$ cat src/rtl/mem_store_buf_pkg.sv
// Shared memory-stage definitions: store/load op encodings, byte-enable width and the
// word-address slice point used by both the store buffer and the load-data extender.
package mem_pkg;

   typedef enum logic [1:0] {
      ST_SW  = 2'd0,
      ST_SB  = 2'd1,
      ST_SH  = 2'd2,
      ST_RSV = 2'd3
   } st_op_e;

   typedef enum logic [2:0] {
      LD_LW  = 3'd0,
      LD_LB  = 3'd1,
      LD_LBU = 3'd2,
      LD_LH  = 3'd3,
      LD_LHU = 3'd4
   } ld_op_e;

   localparam int BE_W     = 4;
   localparam int WORD_LSB = 2;

   // Word address of a 32-bit byte address.
   function automatic logic [31-WORD_LSB:0] word_of(input logic [31:0] addr);
      return addr[31:WORD_LSB];
   endfunction

   function automatic logic is_store(input st_op_e op);
      return op != ST_RSV;
   endfunction

endpackage

$ cat src/rtl/mem_store_buf_if.sv
// Store-buffer bus: M-stage store/load-probe side plus the data-memory write port.
interface mem_store_buf_if #(parameter int AW = 32);
   logic          st_valid;
   logic [1:0]    st_op;
   logic [AW-1:0] st_addr;
   logic [31:0]   st_data;
   logic          st_stall;
   logic          st_ades;
   logic [AW-1:0] ld_addr;
   logic          ld_hit;
   logic          dm_req;
   logic [AW-1:0] dm_addr;
   logic [3:0]    dm_be;
   logic [31:0]   dm_wdata;
   logic          dm_ready;

   modport slave (
      input  st_valid, st_op, st_addr, st_data, ld_addr, dm_ready,
      output st_stall, st_ades, ld_hit, dm_req, dm_addr, dm_be, dm_wdata
   );

   modport master (
      output st_valid, st_op, st_addr, st_data, ld_addr, dm_ready,
      input  st_stall, st_ades, ld_hit, dm_req, dm_addr, dm_be, dm_wdata
   );
endinterface

$ cat src/rtl/mem_store_buf_lane_gen.sv
// Store lane generator: byte enables, lane-replicated write data and misalignment
// for sw/sh/sb given the low address bits.
module store_lane_gen
   import mem_pkg::*;
(
   input  st_op_e          i_op,
   input  logic [1:0]      i_lane,
   input  logic [31:0]     i_data,
   output logic [BE_W-1:0] o_be,
   output logic [31:0]     o_wdata,
   output logic            o_misaligned
);

   always_comb begin
      o_be         = '0;
      o_wdata      = '0;
      o_misaligned = 1'b0;
      case (i_op)
         ST_SW: begin
            o_be         = 4'b1111;
            o_wdata      = i_data;
            o_misaligned = (i_lane != 2'b00);
         end
         ST_SH: begin
            o_be         = i_lane[1] ? 4'b1100 : 4'b0011;
            o_wdata      = {2{i_data[15:0]}};
            o_misaligned = i_lane[0];
         end
         ST_SB: begin
            o_be    = BE_W'(1) << i_lane;
            o_wdata = {4{i_data[7:0]}};
         end
         default: ;
      endcase
   end

endmodule

$ cat src/rtl/mem_store_buf.sv
// M-stage store buffer: converts stores to word writes with byte enables and queues them
// in a small FIFO so a stalling data memory only stalls M when the queue is full.
module mem_store_buf
   import mem_pkg::*;
#(
   parameter int DEPTH = 2,
   parameter int AW    = 32
)(
   input  logic          clk,
   input  logic          reset_n,
   mem_store_buf_if.slave bus
);

   localparam int PW = (DEPTH > 1) ? $clog2(DEPTH) : 1;
   localparam int CW = PW + 1;
   localparam int WW = AW - WORD_LSB;

   logic [WW-1:0]   r_addr [DEPTH];
   logic [BE_W-1:0] r_be   [DEPTH];
   logic [31:0]     r_data [DEPTH];
   logic [DEPTH-1:0] r_vld;
   logic [PW-1:0]   r_head;
   logic [PW-1:0]   r_tail;
   logic [CW-1:0]   r_count;

   st_op_e          w_op;
   logic [BE_W-1:0] w_be;
   logic [31:0]     w_wdata;
   logic            w_mis;
   logic            w_is_store;
   logic            w_ades;
   logic            w_full;
   logic            w_req;
   logic            w_push;
   logic            w_pop;
   logic            w_hit;
   logic            w_unused;

   assign w_op = st_op_e'(bus.st_op);

   store_lane_gen u_lane_gen (
      .i_op         (w_op),
      .i_lane       (bus.st_addr[1:0]),
      .i_data       (bus.st_data),
      .o_be         (w_be),
      .o_wdata      (w_wdata),
      .o_misaligned (w_mis)
   );

   assign w_is_store = bus.st_valid & is_store(w_op);
   assign w_ades     = bus.st_valid & w_mis;
   assign w_full     = (r_count == CW'(DEPTH));
   assign w_req      = (r_count != '0);
   // A pop in the same cycle does not free a slot for this push; full is from the registered count.
   assign w_push     = w_is_store & ~w_ades & ~w_full;
   assign w_pop      = w_req & bus.dm_ready;

   assign bus.st_ades  = w_ades;
   assign bus.st_stall = w_full & w_is_store;
   assign bus.dm_req   = w_req;
   assign bus.dm_addr  = w_req ? {r_addr[r_head], {WORD_LSB{1'b0}}} : '0;
   assign bus.dm_be    = w_req ? r_be[r_head] : '0;
   assign bus.dm_wdata = w_req ? r_data[r_head] : '0;

   always_comb begin
      w_hit = 1'b0;
      for (int i = 0; i < DEPTH; i++) begin
         if (r_vld[i] && (r_addr[i] == bus.ld_addr[AW-1:WORD_LSB])) w_hit = 1'b1;
      end
   end
   assign bus.ld_hit = w_hit;
   assign w_unused   = ^bus.ld_addr[WORD_LSB-1:0];

   always_ff @(posedge clk or negedge reset_n) begin
      if (!reset_n) begin
         r_head  <= '0;
         r_tail  <= '0;
         r_count <= '0;
         r_vld   <= '0;
      end else begin
         if (w_pop) begin
            r_head         <= r_head + PW'(1);
            r_vld[r_head]  <= 1'b0;
         end
         if (w_push) begin
            r_tail         <= r_tail + PW'(1);
            r_vld[r_tail]  <= 1'b1;
         end
         case ({w_push, w_pop})
            2'b10:   r_count <= r_count + CW'(1);
            2'b01:   r_count <= r_count - CW'(1);
            default: ;
         endcase
      end
   end

   // Payload is qualified by r_vld/count, so it needs no reset.
   always_ff @(posedge clk) begin
      if (w_push) begin
         r_addr[r_tail] <= bus.st_addr[AW-1:WORD_LSB];
         r_be[r_tail]   <= w_be;
         r_data[r_tail] <= w_wdata;
      end
   end

endmodule

$ cat src/flat_wrapper.sv
// flat-port wrapper written by rule: the top's interface ports become plain ports
module mem_store_buf_flat import mem_pkg::*;
#(
   parameter int DEPTH = 2,
   parameter int AW    = 32
)
  (clk, reset_n, bus_st_valid, bus_st_op, bus_st_addr, bus_st_data, bus_ld_addr, bus_dm_ready, bus_st_stall, bus_st_ades, bus_ld_hit, bus_dm_req, bus_dm_addr, bus_dm_be, bus_dm_wdata);
  mem_store_buf_if #(.AW(AW)) bus_i ();
  input  logic clk;
  input  logic reset_n;
  input wire logic [$bits(bus_i.st_valid)-1:0] bus_st_valid;
  input wire logic [$bits(bus_i.st_op)-1:0] bus_st_op;
  input wire logic [$bits(bus_i.st_addr)-1:0] bus_st_addr;
  input wire logic [$bits(bus_i.st_data)-1:0] bus_st_data;
  input wire logic [$bits(bus_i.ld_addr)-1:0] bus_ld_addr;
  input wire logic [$bits(bus_i.dm_ready)-1:0] bus_dm_ready;
  output wire logic [$bits(bus_i.st_stall)-1:0] bus_st_stall;
  output wire logic [$bits(bus_i.st_ades)-1:0] bus_st_ades;
  output wire logic [$bits(bus_i.ld_hit)-1:0] bus_ld_hit;
  output wire logic [$bits(bus_i.dm_req)-1:0] bus_dm_req;
  output wire logic [$bits(bus_i.dm_addr)-1:0] bus_dm_addr;
  output wire logic [$bits(bus_i.dm_be)-1:0] bus_dm_be;
  output wire logic [$bits(bus_i.dm_wdata)-1:0] bus_dm_wdata;
  assign bus_i.st_valid = bus_st_valid;
  assign bus_i.st_op = bus_st_op;
  assign bus_i.st_addr = bus_st_addr;
  assign bus_i.st_data = bus_st_data;
  assign bus_i.ld_addr = bus_ld_addr;
  assign bus_i.dm_ready = bus_dm_ready;
  assign bus_st_stall = bus_i.st_stall;
  assign bus_st_ades = bus_i.st_ades;
  assign bus_ld_hit = bus_i.ld_hit;
  assign bus_dm_req = bus_i.dm_req;
  assign bus_dm_addr = bus_i.dm_addr;
  assign bus_dm_be = bus_i.dm_be;
  assign bus_dm_wdata = bus_i.dm_wdata;
  mem_store_buf #(.DEPTH(DEPTH), .AW(AW)) u_core (.clk(clk), .reset_n(reset_n), .bus(bus_i));
endmodule
$ cat config.mk
export PLATFORM = asap7
export DESIGN_NAME = mem_store_buf_flat
export DESIGN_NICKNAME = d
export VERILOG_FILES = /design/src/rtl/mem_store_buf_pkg.sv /design/src/rtl/mem_store_buf_if.sv /design/src/rtl/mem_store_buf_lane_gen.sv /design/src/rtl/mem_store_buf.sv /design/src/flat_wrapper.sv
export SDC_FILE = /design/constraint.sdc
export NUM_CORES = 1
export LEC_CHECK = 0
export ABC_AREA = 1
export BUFFER_PORTS_ARGS = -buffer_cell BUFx4_ASAP7_75t_R
export CORE_MARGIN = 1
export CORE_UTILIZATION = 45
export CORNER = BC
export DETAILED_ROUTE_END_ITERATION = 8
export HOLD_SLACK_MARGIN = 10.0
export PLACE_DENSITY = 0.78
export SYNTH_ARGS = -nofsm -noshare
export SYNTH_HDL_FRONTEND = slang
export SYNTH_HIERARCHICAL = 1
export SYNTH_MINIMUM_KEEP_SIZE = 0
export SYNTH_SLANG_ARGS = --single-unit
$ cat constraint.sdc
# times in ps, capacitances in fF
create_clock -name clk -period 290 [get_ports clk]
set_clock_uncertainty 5 [all_clocks]
set_input_delay 43.5 -clock clk [delete_from_list [all_inputs] [get_ports clk]]
set_output_delay 43.5 -clock clk [all_outputs]
set_load 2 [all_outputs]
Word-level counts from Yosys, hierarchy flattened
Memory sizes are Yosys's and may differ from the RTL's.
Index checks and enable logic that the tools add are counted.
- memories: 3
- output and inout bits: 72
- logic and storage cells: 61
- bits in writable memories: 132
- input port bits: 102
- register bits: 6
- memories (memory ; depth ; width ; rd ports ; clocked after Yosys merged registers in ; write ports ; RTL line ; text):
    u_core.r_data ; 2 ; 32 ; 1 ; 0 ; 1 ; mem_store_buf.sv:20 ; logic [31:0] r_data [DEPTH];
    u_core.r_addr ; 2 ; 30 ; 3 ; 0 ; 1 ; mem_store_buf.sv:18 ; logic [WW-1:0] r_addr [DEPTH];
    u_core.r_be ; 2 ; 4 ; 1 ; 0 ; 1 ; mem_store_buf.sv:19 ; logic [BE_W-1:0] r_be [DEPTH];
- equality and inequality tests: 8
- magnitude comparators: 4
- shift operators: 1
- multiplexer cells: 18
- reduce and logical (&&, ||, !) cells: 8
- add/subtract/negate cells: 4
- bitwise logic cells: 11
- operators with widths (operator ; number):
    $pmux W32 S3 ; 1
    $mux W32 ; 2
    $eq A30 B30 Y1 ; 2
    $pmux W4 S3 ; 1
    $mux W4 ; 2
    $and A1 B1 Y1 ; 6
    $eq A2 B2 Y1 const B ; 3
    $mux W1 ; 6
    $reduce_bool A2 Y1 ; 3
    $eq A2 B1 Y1 const B ; 2
    $logic_and A1 B1 Y1 ; 4
    $lt A1 B2 Y1 const B ; 2
    $mux W2 ; 2
    $pmux W2 S2 ; 1
    $shl A1 B2 Y4 const A ; 1
    $add A1 B1 Y1 const B ; 2
    $add A2 B1 Y2 const B ; 1
    $and A2 B2 Y2 ; 1
    $demux W1 S1 ; 2
    $ge A1 B1 Y1 const B ; 2
    $logic_not A2 Y1 ; 1
    $ne A2 B2 Y1 const B ; 1
    $not A1 Y1 ; 2
    $not A2 Y2 ; 1
    other kinds (3) ; 3

Longest topological paths before layout
Gate-level depths: netlist of run 1.
- word-level depth: 9
- depth in mapped cells: 12
- depth with buffers taken out: 8

Cells and area by module
Netlist of run 1, hierarchy kept.
- by module, submodules not included (module ; area each (sq um) ; instances ; sequential area each (sq um) ; cells each):
    mem_store_buf ; 101.710 ; 1 ; 40.766 ; 793
    store_lane_gen ; 11.081 ; 1 ; 0.000 ; 100

Worst setup path after synthesis of run 1
OpenSTA, ideal clock, no wires.
- path kind: input -> register
- start: in bus_st_op[1]
- end: mem u_core/r_addr[1][0] in the netlist's numbering
- buffers on the path: 4
- setup time: 15.2 ps
- cell stages on the path: 11
- data arrival time: 225.1 ps
- required time: 269.8 ps
- slack: 44.8 ps
- path through: BUFx6f NOR2x2 BUFx6f AO22x2 INVx1 AND3x4 INVx2 NOR2x2 BUFx6f BUFx2 AO21x1
- cells in the longest elaborated chain, start to end: 8
- elaborated cells between the ends (all ways): 11
- those cells by class: eq/ne: 2; mux: 3; bitwise: 5; reduce/logical: 1
- ends and longest elaborated chain (item ; RTL line ; text):
    start, declared ; flat_wrapper.sv:12 ; input wire logic [$bits(bus_i.st_op)-1:0] bus_st_op;
    $eq A2 B2 Y1 or $logic_not A2 Y1 (tied branches) ; mem_store_buf_lane_gen.sv:18 ; case (i_op)
    $pmux W1 S2 * ; mem_store_buf_lane_gen.sv:18 ;
    net u_core.w_mis ; mem_store_buf.sv:29 ; logic w_mis;
    $and A1 B1 Y1 * ; mem_store_buf.sv:51 ; assign w_ades = bus.st_valid & w_mis;
    $not A1 Y1 * ; mem_store_buf.sv:55 ; assign w_push = w_is_store & ~w_ades & ~w_full;
    $and A1 B1 Y1 * (2 in a row) ; mem_store_buf.sv:55 ;
    $mux W1 * ; mem_store_buf.sv:99 ; if (w_push) begin
    $mux W1 (implied by the code) * ; mem_store_buf.sv:100 ; r_addr[r_tail] <= bus.st_addr[AW-1:WORD_LSB];
    end, declared ; mem_store_buf.sv:18 ;
The timed path passes the listed nets; every way through them passes the cells marked *.

Worst setup path after layout of run 1
- start: reg u_core.r_head
- end: out bus_dm_be[0]
- cells in the longest elaborated chain, start to end: 2
- ends and longest elaborated chain (item ; RTL line ; text):
    start, declared ; mem_store_buf.sv:22 ; logic [PW-1:0] r_head;
    start signal, assigned ; mem_store_buf.sv:82 ; r_head <= r_head + PW'(1);
    $mem_v2 Z2 W4 ; - ;
    $mux W4 ; mem_store_buf.sv:62 ; assign bus.dm_be = w_req ? r_be[r_head] : '0;
    end, declared ; flat_wrapper.sv:22 ; output wire logic [$bits(bus_i.dm_be)-1:0] bus_dm_be;
No other way between the ends.

==> metrics.md, run 1 <==
| Metric | Value |
|---|---|
| Status | finished, final reports clean |
| Static leakage | 86.0 nW |
| Xor/xnor share of the synthesized area | 3.43% |
| Clock root buffer | BUFx4 |
| Cell chain of the critical path | BUFx6f > AOI21x1 > BUFx4 |
| F_max | 3.51 GHz |
| Adder-Cell Fraction of Synth Area | 0% |
| Area delta synth->final | 27.2% |
| RSZ-0062 raised after global routing | false |
| Clk slew on worst S/H paths | 12 ps |
| Post-synth top cells | 218 x NOR2x1, 200 x AO21x1, 132 x DFFHQNx1, 71 x AOI21x1, 60 x NAND2x1 |
| Layout cell share with drive strength beyond 1 | 32.9% |
| Final Non-Filler Cells | 1,268 |
| CTS Sinks | 138 |
| Initial DRC count | 200 |
| WS Path Type | reg -> out |
| Compound-Gate Fraction of Synth Area | 27.0% |
| Seq/Total Area, Yosys | 36.1% |
| Top-Level Pins | 174 |
| Initial core utilization | 45.7% |
| Vias per Instance | 6.88 |
| Detailed placer's ending HPWL | 1910 µm |
| Largest net degree at the start of global routing | 68 |
| CP Max Fanout | 67 |
| Largest cells by area after synthesis | DFFHQNx1 34%, NOR2x1 17%, AO21x1 16%, AOI21x1 7.3%, NAND2x1 4.7% |
| Final ANT Viol Nets | 0 |
| Largest family of logic cells by synthesized area | simple AND/OR/NAND/NOR gates |
| Max clock buf depth | 2 |
| # DRC | 0 |
| Final min period | 285 ps |
| Worst Setup SP | u_core/r_head |
| Hold Path Depth | 4 |
| Max-cap viol count | 0 |
| Wire per inst | 2.09 µm |
| First-pass DRT Iterations | 3 |
| Count leader, synth | NOR2x1 |
| Arr. time, crit path | 236 ps |
| Vias | 8,718 |
| CP Capture Type | output pin |
| Required @ worst endpoint | 242 ps |
| # diodes | 0 |
| Clock Latency Late Sink | 63 ps |
| Relative slew slack | 58.4% |
| Hold crit path type | in -> reg |
| Fin Setup TNS | 0 ps |
| Peak supply drop | 0.0122 V |
| Synth area leader | DFFHQNx1 |
| Row count | 58 |
| CTS buffer count | 17 |
| Slew of the pin with the lowest slew margin | 133 ps |
| Count of cell types in the netlist | 32 |
| Worst r2r path cells | 8 |
| Multi-input logic area | 65.6 µm² |
| Slowest stage cell on the critical path | DFFASRHQNx1 |
| P per Cell Area | 36,900 mW/mm² |
| Worst Hold Endpoint | u_core/r_data[1][10] |
| Gr usage total | 10.0% |
| Asr flop ratio synth | 4.35% |
| RR Endpoint | u_core/r_addr[1][22] |
| Gpl congestion | 0.578 |
| TritonCTS clock tree | done |
| First-pass GRT wire length | 4070 µm |
| I/O Buffers | 169 |
| Hold_sp | bus_st_data[10] |
| Die area | 318 µm² |
| Slew Limit Fails | 0 |
| Crit share post-route | 98.3% |
| Vias in the first global route | 8,014 |
| Global route overflow | 0 |
| Nets@finish | 1,241 |
| Post-Syn Instances | 893 |
| H-Tree Depth | 4 |
| Worst Setup Start Kind | flop |
| Simple-Gate Fraction of Synth Area | 27.6% |
| Top cell type's share of synthesized area | 34.1% |
| Setup Viol. Count Final | 0 |
| Core area | 247 µm² |
| Synthesis warning total | 34 |
| Hold Violations, Final | 0 |
| Fillers | 1,264 |
| Post-Route WL | 2650 µm |
| Top FF cell, synth | DFFHQNx1 |
| Max incr delay on CP | 52 ps |
| Syn Area/Cell | 0.126 µm² |
| Seq. cell area | 40.8 µm² |
| Die H | 17.8 µm |
| Setup slack, reg-to-reg | 72 ps |
| Seq cells post-synth | 138 |
| Cells after DPL | 1,145 |
| Mapped Area | 113 µm² |
| FF-to-FF Start | u_core/r_count[0] |
| Die W | 17.8 µm |
[placed cells by master (no fill, tap or decap)]
cell type    Yosys  final
BUFx10           0     16
INVx4            1      2
BUFx4            0    170
OR3x1            1      1
AO21x1         200    200
BUFx6f           7      9
AND2x4           1      2
AOI22x1         10     10
AND3x1           4      4
INVx5            0      3
INVx3            1      4
DFFASRHQNx1      6      6
XOR2x2          22     22
BUFx24           0      3
OA21x2          11     11
XNOR2x1          1      1
AOI21x1         71     71
AND3x4           1      1
DFFHQNx1       132    132
INVx6            0      3
AND2x2          21     20
OAI21x1         17     17
BUFx3            2     13
INVx2            3      3
AO22x2           1      1
NOR2x2           2      2
XNOR2x2          1      1
NAND2x1         60     60
TIEHIx1          1      6
OR2x2            1      1
BUFx4f           2      2
TIELOx1          1      2
BUFx2           47     90
NOR2x1         218    218
NAND3x1         24     24
INVx1           22     21
[cell type report]
type	count	share of cell area, %
multi-input combinational	667	45.7
clock buffer	23	3.45
sequential	138	28.4
timing repair buffer	280	18.3
inverter	27	0.935
clock inverter	9	0.610
tap	116	2.36
tie	8	0.244
[critical path: cells and delay by family (launching register included)]
family                 cells  cell delay [ps]
buffers and inverters      2               77
AO/OA/AOI/OAI              1               21
flip-flops                 1               52
[per-stage QoR]
step	power, mW	instance area (µm²)	hold WS [ps]	worst slack [ps]	util, %
floorplan	3.69	113	21.6	44.8	-
CTS	5.29	143	10.0	6.36	57.8
global route	5.46	143	10.5	0.277	58.1
detailed placement	4.44	131	41.3	37.9	53.0
finish	5.30	143	12.7	5.07	58.1
global placement	4.42	131	40.7	39.1	53.0
[kinds of logic (layout without fill, tap and decap cells)]
| family | count (synthesis) | after routing |
|---|---|---|
| AOI/OAI and AO/OA | 310 | 310 |
| xor gates and xnor gates | 24 | 24 |
| buffers and inverters | 86 | 339 |
| DFF | 138 | 138 |
| other | 2 | 8 |
| and+or+nand+nor | 333 | 333 |
[sequential cells by signal, indices dropped and copies added, names as in the netlist]
| register | cells |
|---|---|
| u_core/r_data | 64 |
| u_core/r_addr | 60 |
| u_core/r_be | 8 |
| u_core/r_count | 2 |
| u_core/r_vld | 2 |
| u_core/r_head | 1 |
| u_core/r_tail | 1 |
[how the worst max path moves through the flow]
stage                     depth (start not counted)                   end  slack [ps]
after floorplan                                  11   u_core/r_addr[1][0]          45
after global placement                           10  u_core/r_addr[1][10]          39
after detailed placement                         10  u_core/r_addr[1][10]          38
after CTS                                         5       bus_dm_addr[28]           6
after global routing                              3      bus_dm_wdata[16]         0.3
final                                             3          bus_dm_be[0]           5
[power breakdown]
group / switching [mW] / internal, mW
clock network: 0.328 / 0.503
registers: 0.401 / 1.37
logic: 1.25 / 1.45
total: 1.97 / 3.32
[metal layers]
metal | wire length [µm] | part of all wire (%) | track usage [%]
M2 | 1050 | 40 | 23.5
M3 | 1250 | 47 | 19.3
M4 | 237 | 9.0 | 3.10
M5 | 107 | 4.0 | 3.17
M6 | 0 | 0 | 0
M7 | 0 | 0 | 0
[repair_timing]
action                     4_1_cts  5_1_grt
setup buffers                    0        3
setup endpoints to repair       25       31
hold buffers                    83        5
hold endpoints to repair       104        8
gates resized for setup          2        2
(Power assumes the default switching activity.)
==> run 2: changes to the inputs <==
--- a/constraint.sdc
+++ b/constraint.sdc
@@ -4,3 +4,3 @@
 set_input_delay 43.5 -clock clk [delete_from_list [all_inputs] [get_ports clk]]
 set_output_delay 43.5 -clock clk [all_outputs]
-set_load 2 [all_outputs]
+set_load 5 [all_outputs]
==> metrics.md, run 2 (synthesized netlist as in run 1, its figures left out) <==
| Metric | Value |
|---|---|
| Status | finished, final reports clean |
| Hold Violations, Final | 0 (unchanged) |
| Clk pwr share | 17.6% (+1.9 points) |
| Die area | 318 µm² (unchanged) |
| Global route overflow | 0 (unchanged) |
| Crit share post-route | 98.5% (+0.22 points) |
| F_max | 3.50 GHz (-0.22%) |
| Most flops, register | u_core/r_data |
| Die H | 17.8 µm (unchanged) |
| Row count | 58 (unchanged) |
| Detailed placer's ending HPWL | 1870 µm (-2.3%) |
| Vias | 8,587 (-1.5%) |
| I/O Buffers | 169 (unchanged) |
| Top-Level Pins | 174 (unchanged) |
| CTS Sinks | 138 (unchanged) |
| Vias in the first global route | 7,964 (-0.62%) |
| # diodes | 0 (unchanged) |
| # DRC | 0 (unchanged) |
| Max reg flops | 64 (unchanged) |
| Final ANT Viol Nets | 0 (unchanged) |
| Gpl congestion | 0.578 (about the same) |
| Sw power | 2.27 mW (+15%) |
| Final Non-Filler Cells | 1,266 (-0.16%) |
| Clock root buffer | BUFx4 |
| Initial DRC count | 174 (-13%) |
| Clk slew on worst S/H paths | 12 ps (about the same) |
| Hold_sp | bus_st_data[3] |
| WS Path Type | reg -> out |
| Hold Path Depth | 3 (-1) |
| Combinational power share | 51.9% (+0.9 points) |
| Fin Setup TNS | 0 ps (unchanged) |
| TritonCTS clock tree | done |
| Nets@finish | 1,240 (-0.081%) |
| CTS buffer count | 17 (unchanged) |
| Core area | 247 µm² (unchanged) |
| FF-to-FF Start | u_core/r_count[1] |
| Worst Setup Start Kind | flop |
| Layout cell share with drive strength beyond 1 | 32.8% (-0.12 points) |
| Most frequent cells in the layout | 218 x NOR2x1, 200 x AO21x1, 170 x BUFx4 |
| RR Endpoint | u_core/r_data[1][8] |
| Static leakage | 87.6 nW (+1.9%) |
| Initial core utilization | 45.7% (unchanged) |
| Most common cell after layout, fill and taps aside | NOR2x1 |
| Final min period | 286 ps (+0.627 ps) |
| P per Cell Area | 39,900 mW/mm² (+8.0%) |
| Slew of the pin with the lowest slew margin | 109 ps (-23.8 ps) |
| Area delta synth->final | 28.5% |
| Fillers | 1,253 (-0.87%) |
| Wire per inst | 2.04 µm (-2.3%) |
| Final Core Density | 58.7% (+0.59 points) |
| RSZ-0062 raised after global routing | false |
| Setup slack, reg-to-reg | 67 ps (-5 ps) |
| Required @ worst endpoint | 242 ps (about the same) |
| Setup Viol. Count Final | 0 (unchanged) |
| CP Max Fanout | 39 (-42%) |
| Post-Route WL | 2580 µm (-2.5%) |
| Slew Limit Fails | 0 (unchanged) |
| Hold crit path type | in -> reg |
| Largest registers | u_core/r_data x64, u_core/r_addr x60, u_core/r_be x8 |
| CP Capture Type | output pin |
| Arr. time, crit path | 237 ps (about the same) |
| Gr usage total | 9.80% (-0.21 points) |
| Cells after DPL | 1,140 (-0.44%) |
| Worst r2r path cells | 9 (+1) |
| H-Tree Depth | 4 (unchanged) |
| First-pass DRT Iterations | 4 (+1) |
| Internal power | 3.50 mW (+5.5%) |
| Switching part of the total | 39.3% (+2.1 points) |
| Max-cap viol count | 0 (unchanged) |
| First-pass GRT wire length | 3990 µm (-1.9%) |
| Die W | 17.8 µm (unchanged) |
| Vias per Instance | 6.78 (-1.3%) |
| Largest net degree at the start of global routing | 73 (+7.4%) |
| Clock Latency Late Sink | 64 ps (about the same) |
| Max clock buf depth | 2 (unchanged) |
| Register share of total power | 30.5% (-2.9 points) |
| Worst Hold Endpoint | u_core/r_data[0][3] |
| Relative slew slack | 65.8% (+7.4 points) |
| Peak supply drop | 0.0134 V (+9.7%) |
run 2: worst max path at each step:
stage / startpoint / to / cells past startpoint
2_1_floorplan: bus_st_op[1] / u_core/r_addr[1][0] / 11
3_3_place_gp: bus_st_op[1] / u_core/r_data[1][14] / 10
3_5_place_dp: bus_st_op[1] / u_core/r_data[1][15] / 10
4_1_cts: u_core/r_head / bus_dm_addr[22] / 5
5_1_grt: u_core/r_count[1] / bus_dm_wdata[17] / 5
6_report: u_core/r_count[1] / bus_dm_wdata[17] / 5
run 2: per-stage QoR:
step	power, mW	setup slack [ps]	hold slack, ps	instance area, µm²
6_report	5.78	4.45	11.8	145
5_1_grt	5.94	0.663	10.3	145
4_1_cts	5.78	0.747	10.5	145
3_5_place_dp	4.74	33.4	40.8	130
3_3_place_gp	4.73	35.0	41.0	130
2_1_floorplan	4.00	44.8	21.6	113
run 2: what timing repair did:
item | 4_1_cts | 5_1_grt
hold buffers | 93 | 0
resized for setup | 1 | 4
setup buffers | 2 | 0
hold endpoints to repair | 116 | 0
endpoints found under the setup margin | 53 | 49
run 2: worst max-delay path, stage by stage (launching register included):
cell,delay (ps)
DFFASRHQNx1,45
AND2x4,27
BUFx6f,25
AO21x1,25
AOI21x1,11
BUFx4,26
run 2: area by class of cell:
class	instances	area (µm²)	share of cell area [%]
clock buffer	26	6.74	4.65
clock inverter	5	0.525	0.362
inverter	27	1.34	0.926
multi-input combinational	667	65.6	45.3
sequential	138	40.8	28.1
tap	116	3.38	2.33
tie	8	0.350	0.241
timing repair buffer	279	26.2	18.1
run 2: metal layers:
layer	wire length, µm	GRT usage [%]	part of all wire (%)
M5	97	3.06	3.8
M6	0	0	0
M2	1000	22.5	39
M3	1210	19.0	47
M4	274	3.48	11
M7	0	0	0
run 2: power by group through the flow:
stage               clock (mW)  sequential, mW  combinational, mW
finish                    1.01            1.76               3.00
floorplan                    0            1.74               2.26
detailed placement           0            1.79               2.95
CTS                       1.02            1.76               3.00
global route              1.04            1.78               3.11
global placement             0            1.78               2.94
==> run 3: changes to the inputs <==
Settings changed: PLACE_DENSITY 0.78 to 0.81.
Clock period 290 ps to 260 ps, I/O delays scaled along.
==> metrics.md, run 3 (synthesized netlist as in run 1, its figures left out) <==
| Metric | Value |
|---|---|
| Clock Latency Late Sink | 62 ps (-2 ps) |
| Clk slew on worst S/H paths | 13 ps (about the same) |
| Crit share post-route | 105% |
| First-pass GRT wire length | 4170 µm (+4.3%) |
| Vias in the first global route | 8,216 (+3.2%) |
| Initial core utilization | 45.7% (unchanged) |
| Vias per Instance | 6.79 (+0.11%) |
| Worst Setup Start Kind | flop |
| Worst r2r path cells | 9 (unchanged) |
| # diodes | 0 (unchanged) |
| H-Tree Depth | 4 (unchanged) |
| Place WS | 15.3 ps (-18.1 ps) |
| Layout cell share with drive strength beyond 1 | 37.1% (+4.3 points) |
| First-pass DRT Iterations | 4 (unchanged) |
| RSZ-0062 raised after global routing | true |
| CTS Sinks | 138 (unchanged) |
| Final min period | 272 ps |
| Hold Path Depth | 4 (+1) |
| Setup slack, reg-to-reg | 35 ps (-32 ps) |
| Max-cap viol count | 0 (unchanged) |
| Detailed placer's ending HPWL | 1900 µm (+1.8%) |
| Largest net degree at the start of global routing | 68 (-6.8%) |
| Core area | 247 µm² (unchanged) |
| Post-Route WL | 2790 µm (+8.1%) |
| Slew Limit Fails | 0 (unchanged) |
| Die area | 318 µm² (unchanged) |
| Die W | 17.8 µm (unchanged) |
| Nets@finish | 1,290 (+4.0%) |
| Largest registers | u_core/r_data x64, u_core/r_addr x60, u_core/r_be x8 |
| Vias | 8,943 (+4.1%) |
| Global route overflow | 0 (unchanged) |
| F_max | 3.68 GHz |
| Static leakage | 93.6 nW (+6.8%) |
| Hold_sp | bus_st_addr[0] |
| Worst Hold Endpoint | u_core/r_be[1][1] |
| Gpl congestion | 0.594 (+2.7%) |
| Hold crit path type | in -> reg |
| Relative slew slack | 74.9% (+9.0 points) |
| CP Capture Type | output pin |
| Wire per inst | 2.12 µm (+3.9%) |
| Hold Violations, Final | 0 (unchanged) |
| Placed Area | 131 µm² (+0.58%) |
| Cell area after layout | 152 µm² (+4.9%) |
| Most frequent cells in the layout | 218 x NOR2x1, 200 x AO21x1, 125 x BUFx4 |
| CP Max Fanout | 33 (-15%) |
| WS Path Type | reg -> out |
| I/O Buffers | 169 (unchanged) |
| Required @ worst endpoint | 216 ps (-25 ps) |
| Final worst slack | -12.1 ps (-16.5 ps) |
| P per Cell Area | 44,000 mW/mm² (+10%) |
| Slew of the pin with the lowest slew margin | 80.5 ps (-28.8 ps) |
| Most common cell after layout, fill and taps aside | NOR2x1 |
| Final ANT Viol Nets | 0 (unchanged) |
| Max clock buf depth | 2 (unchanged) |
| Status | complete, but fails checks |
| Failing checks | negative setup slack |
| Arr. time, crit path | 228 ps (-9 ps) |
| Top-Level Pins | 174 (unchanged) |
| # DRC | 0 (unchanged) |
| Clock root buffer | BUFx4 |
| CTS buffer count | 17 (unchanged) |
| Setup Viol. Count Final | 33 (+33) |
| Peak supply drop | 0.0181 V (+35%) |
| Max reg flops | 64 (unchanged) |
| Row count | 58 (unchanged) |
| FF-to-FF Start | u_core/r_count[1] |
| Die H | 17.8 µm (unchanged) |
| Area delta synth->final | 34.8% |
| RR Endpoint | u_core/r_data[1][17] |
| Gr usage total | 10.2% (+0.37 points) |
| Initial DRC count | 219 (+26%) |
| TritonCTS clock tree | done |
| Most flops, register | u_core/r_data |
==> run 3: cell types whose count changed in the layout (fill, tap and decap cells not counted), moves of 2 or more <==
| cell | previous run | this run |
|---|---|---|
| BUFx24 | 7 | 2 |
| BUFx6f | 8 | 54 |
| DFFHQNx1 | 132 | 115 |
| DFFHQNx2 | 0 | 17 |
| BUFx3 | 7 | 49 |
| INVx5 | 1 | 3 |
| BUFx4 | 170 | 125 |
| CKINVDCx5p33 | 0 | 5 |
| CKINVDCx6p67 | 0 | 2 |
| BUFx2 | 94 | 96 |
==> run 3: final cells by class <==
class,instances,area (µm²)
Timing Repair Buffer,329,33.4
Tap cell,116,3.38
Tie cell,8,0.350
Clock buffer,19,4.04
Sequential cell,138,41.0
Inverter,27,1.33
Clock inverter,13,2.92
Fill cell,1118,94.9
Multi-Input combinational cell,667,65.6
==> run 3: timing repair <==
item | in CTS | in global routing
pin swaps | 9 | 46
cloned | 0 | 2
endpoints found under the hold margin | 122 | 5
setup endpoints to repair | 68 | 64
resized for setup | 15 | 110
setup buffers | 25 | 16
hold buffers | 93 | 3
==> run 3: worst max-delay path, cell delays in order (launching register included) <==
cell	delay (ps)
DFFASRHQNx1	57
BUFx3	22
BUFx10	23
AOI21x1	18
BUFx4	25
==> run 3: worst max path at each step <==
stage / start / end
after floorplan: bus_st_op[1] / u_core/r_addr[1][0]
after global placement: bus_st_op[1] / u_core/r_data[1][14]
after detailed placement: bus_st_op[1] / u_core/r_data[1][13]
after CTS: u_core/r_addr[0][26] / bus_ld_hit
after global routing: u_core/r_head / bus_dm_addr[16]
final: u_core/r_head / bus_dm_addr[16]
==> run 3: through the flow <==
stage	std cells	power, mW	hold WS, ps	utilization [%]	setup TNS, ps
final	1317	6.69	12.6	61.6	-173
after global routing	1317	6.88	10.9	61.6	-483
after CTS	1296	6.34	10.1	59.7	0
after detailed placement	1146	5.31	36.3	53.1	0
after global placement	1146	5.28	36.2	53.1	0
after floorplan	899	4.47	17.1	-	0
==> run 3: where the power goes <==
part	total, mW	internal (mW)	switching [mW]
Clock	0.886	0.484	0.402
Combinational	3.86	1.96	1.90
Sequential	1.95	1.54	0.406
Total	6.69	3.98	2.71
==> run 3: routing by layer <==
layer | wire [µm] | GRT usage, %
M2 | 1050 | 23.4
M3 | 1380 | 20.2
M4 | 279 | 3.31
M5 | 89 | 2.59
M6 | 0 | 0
M7 | 0 | 0.141
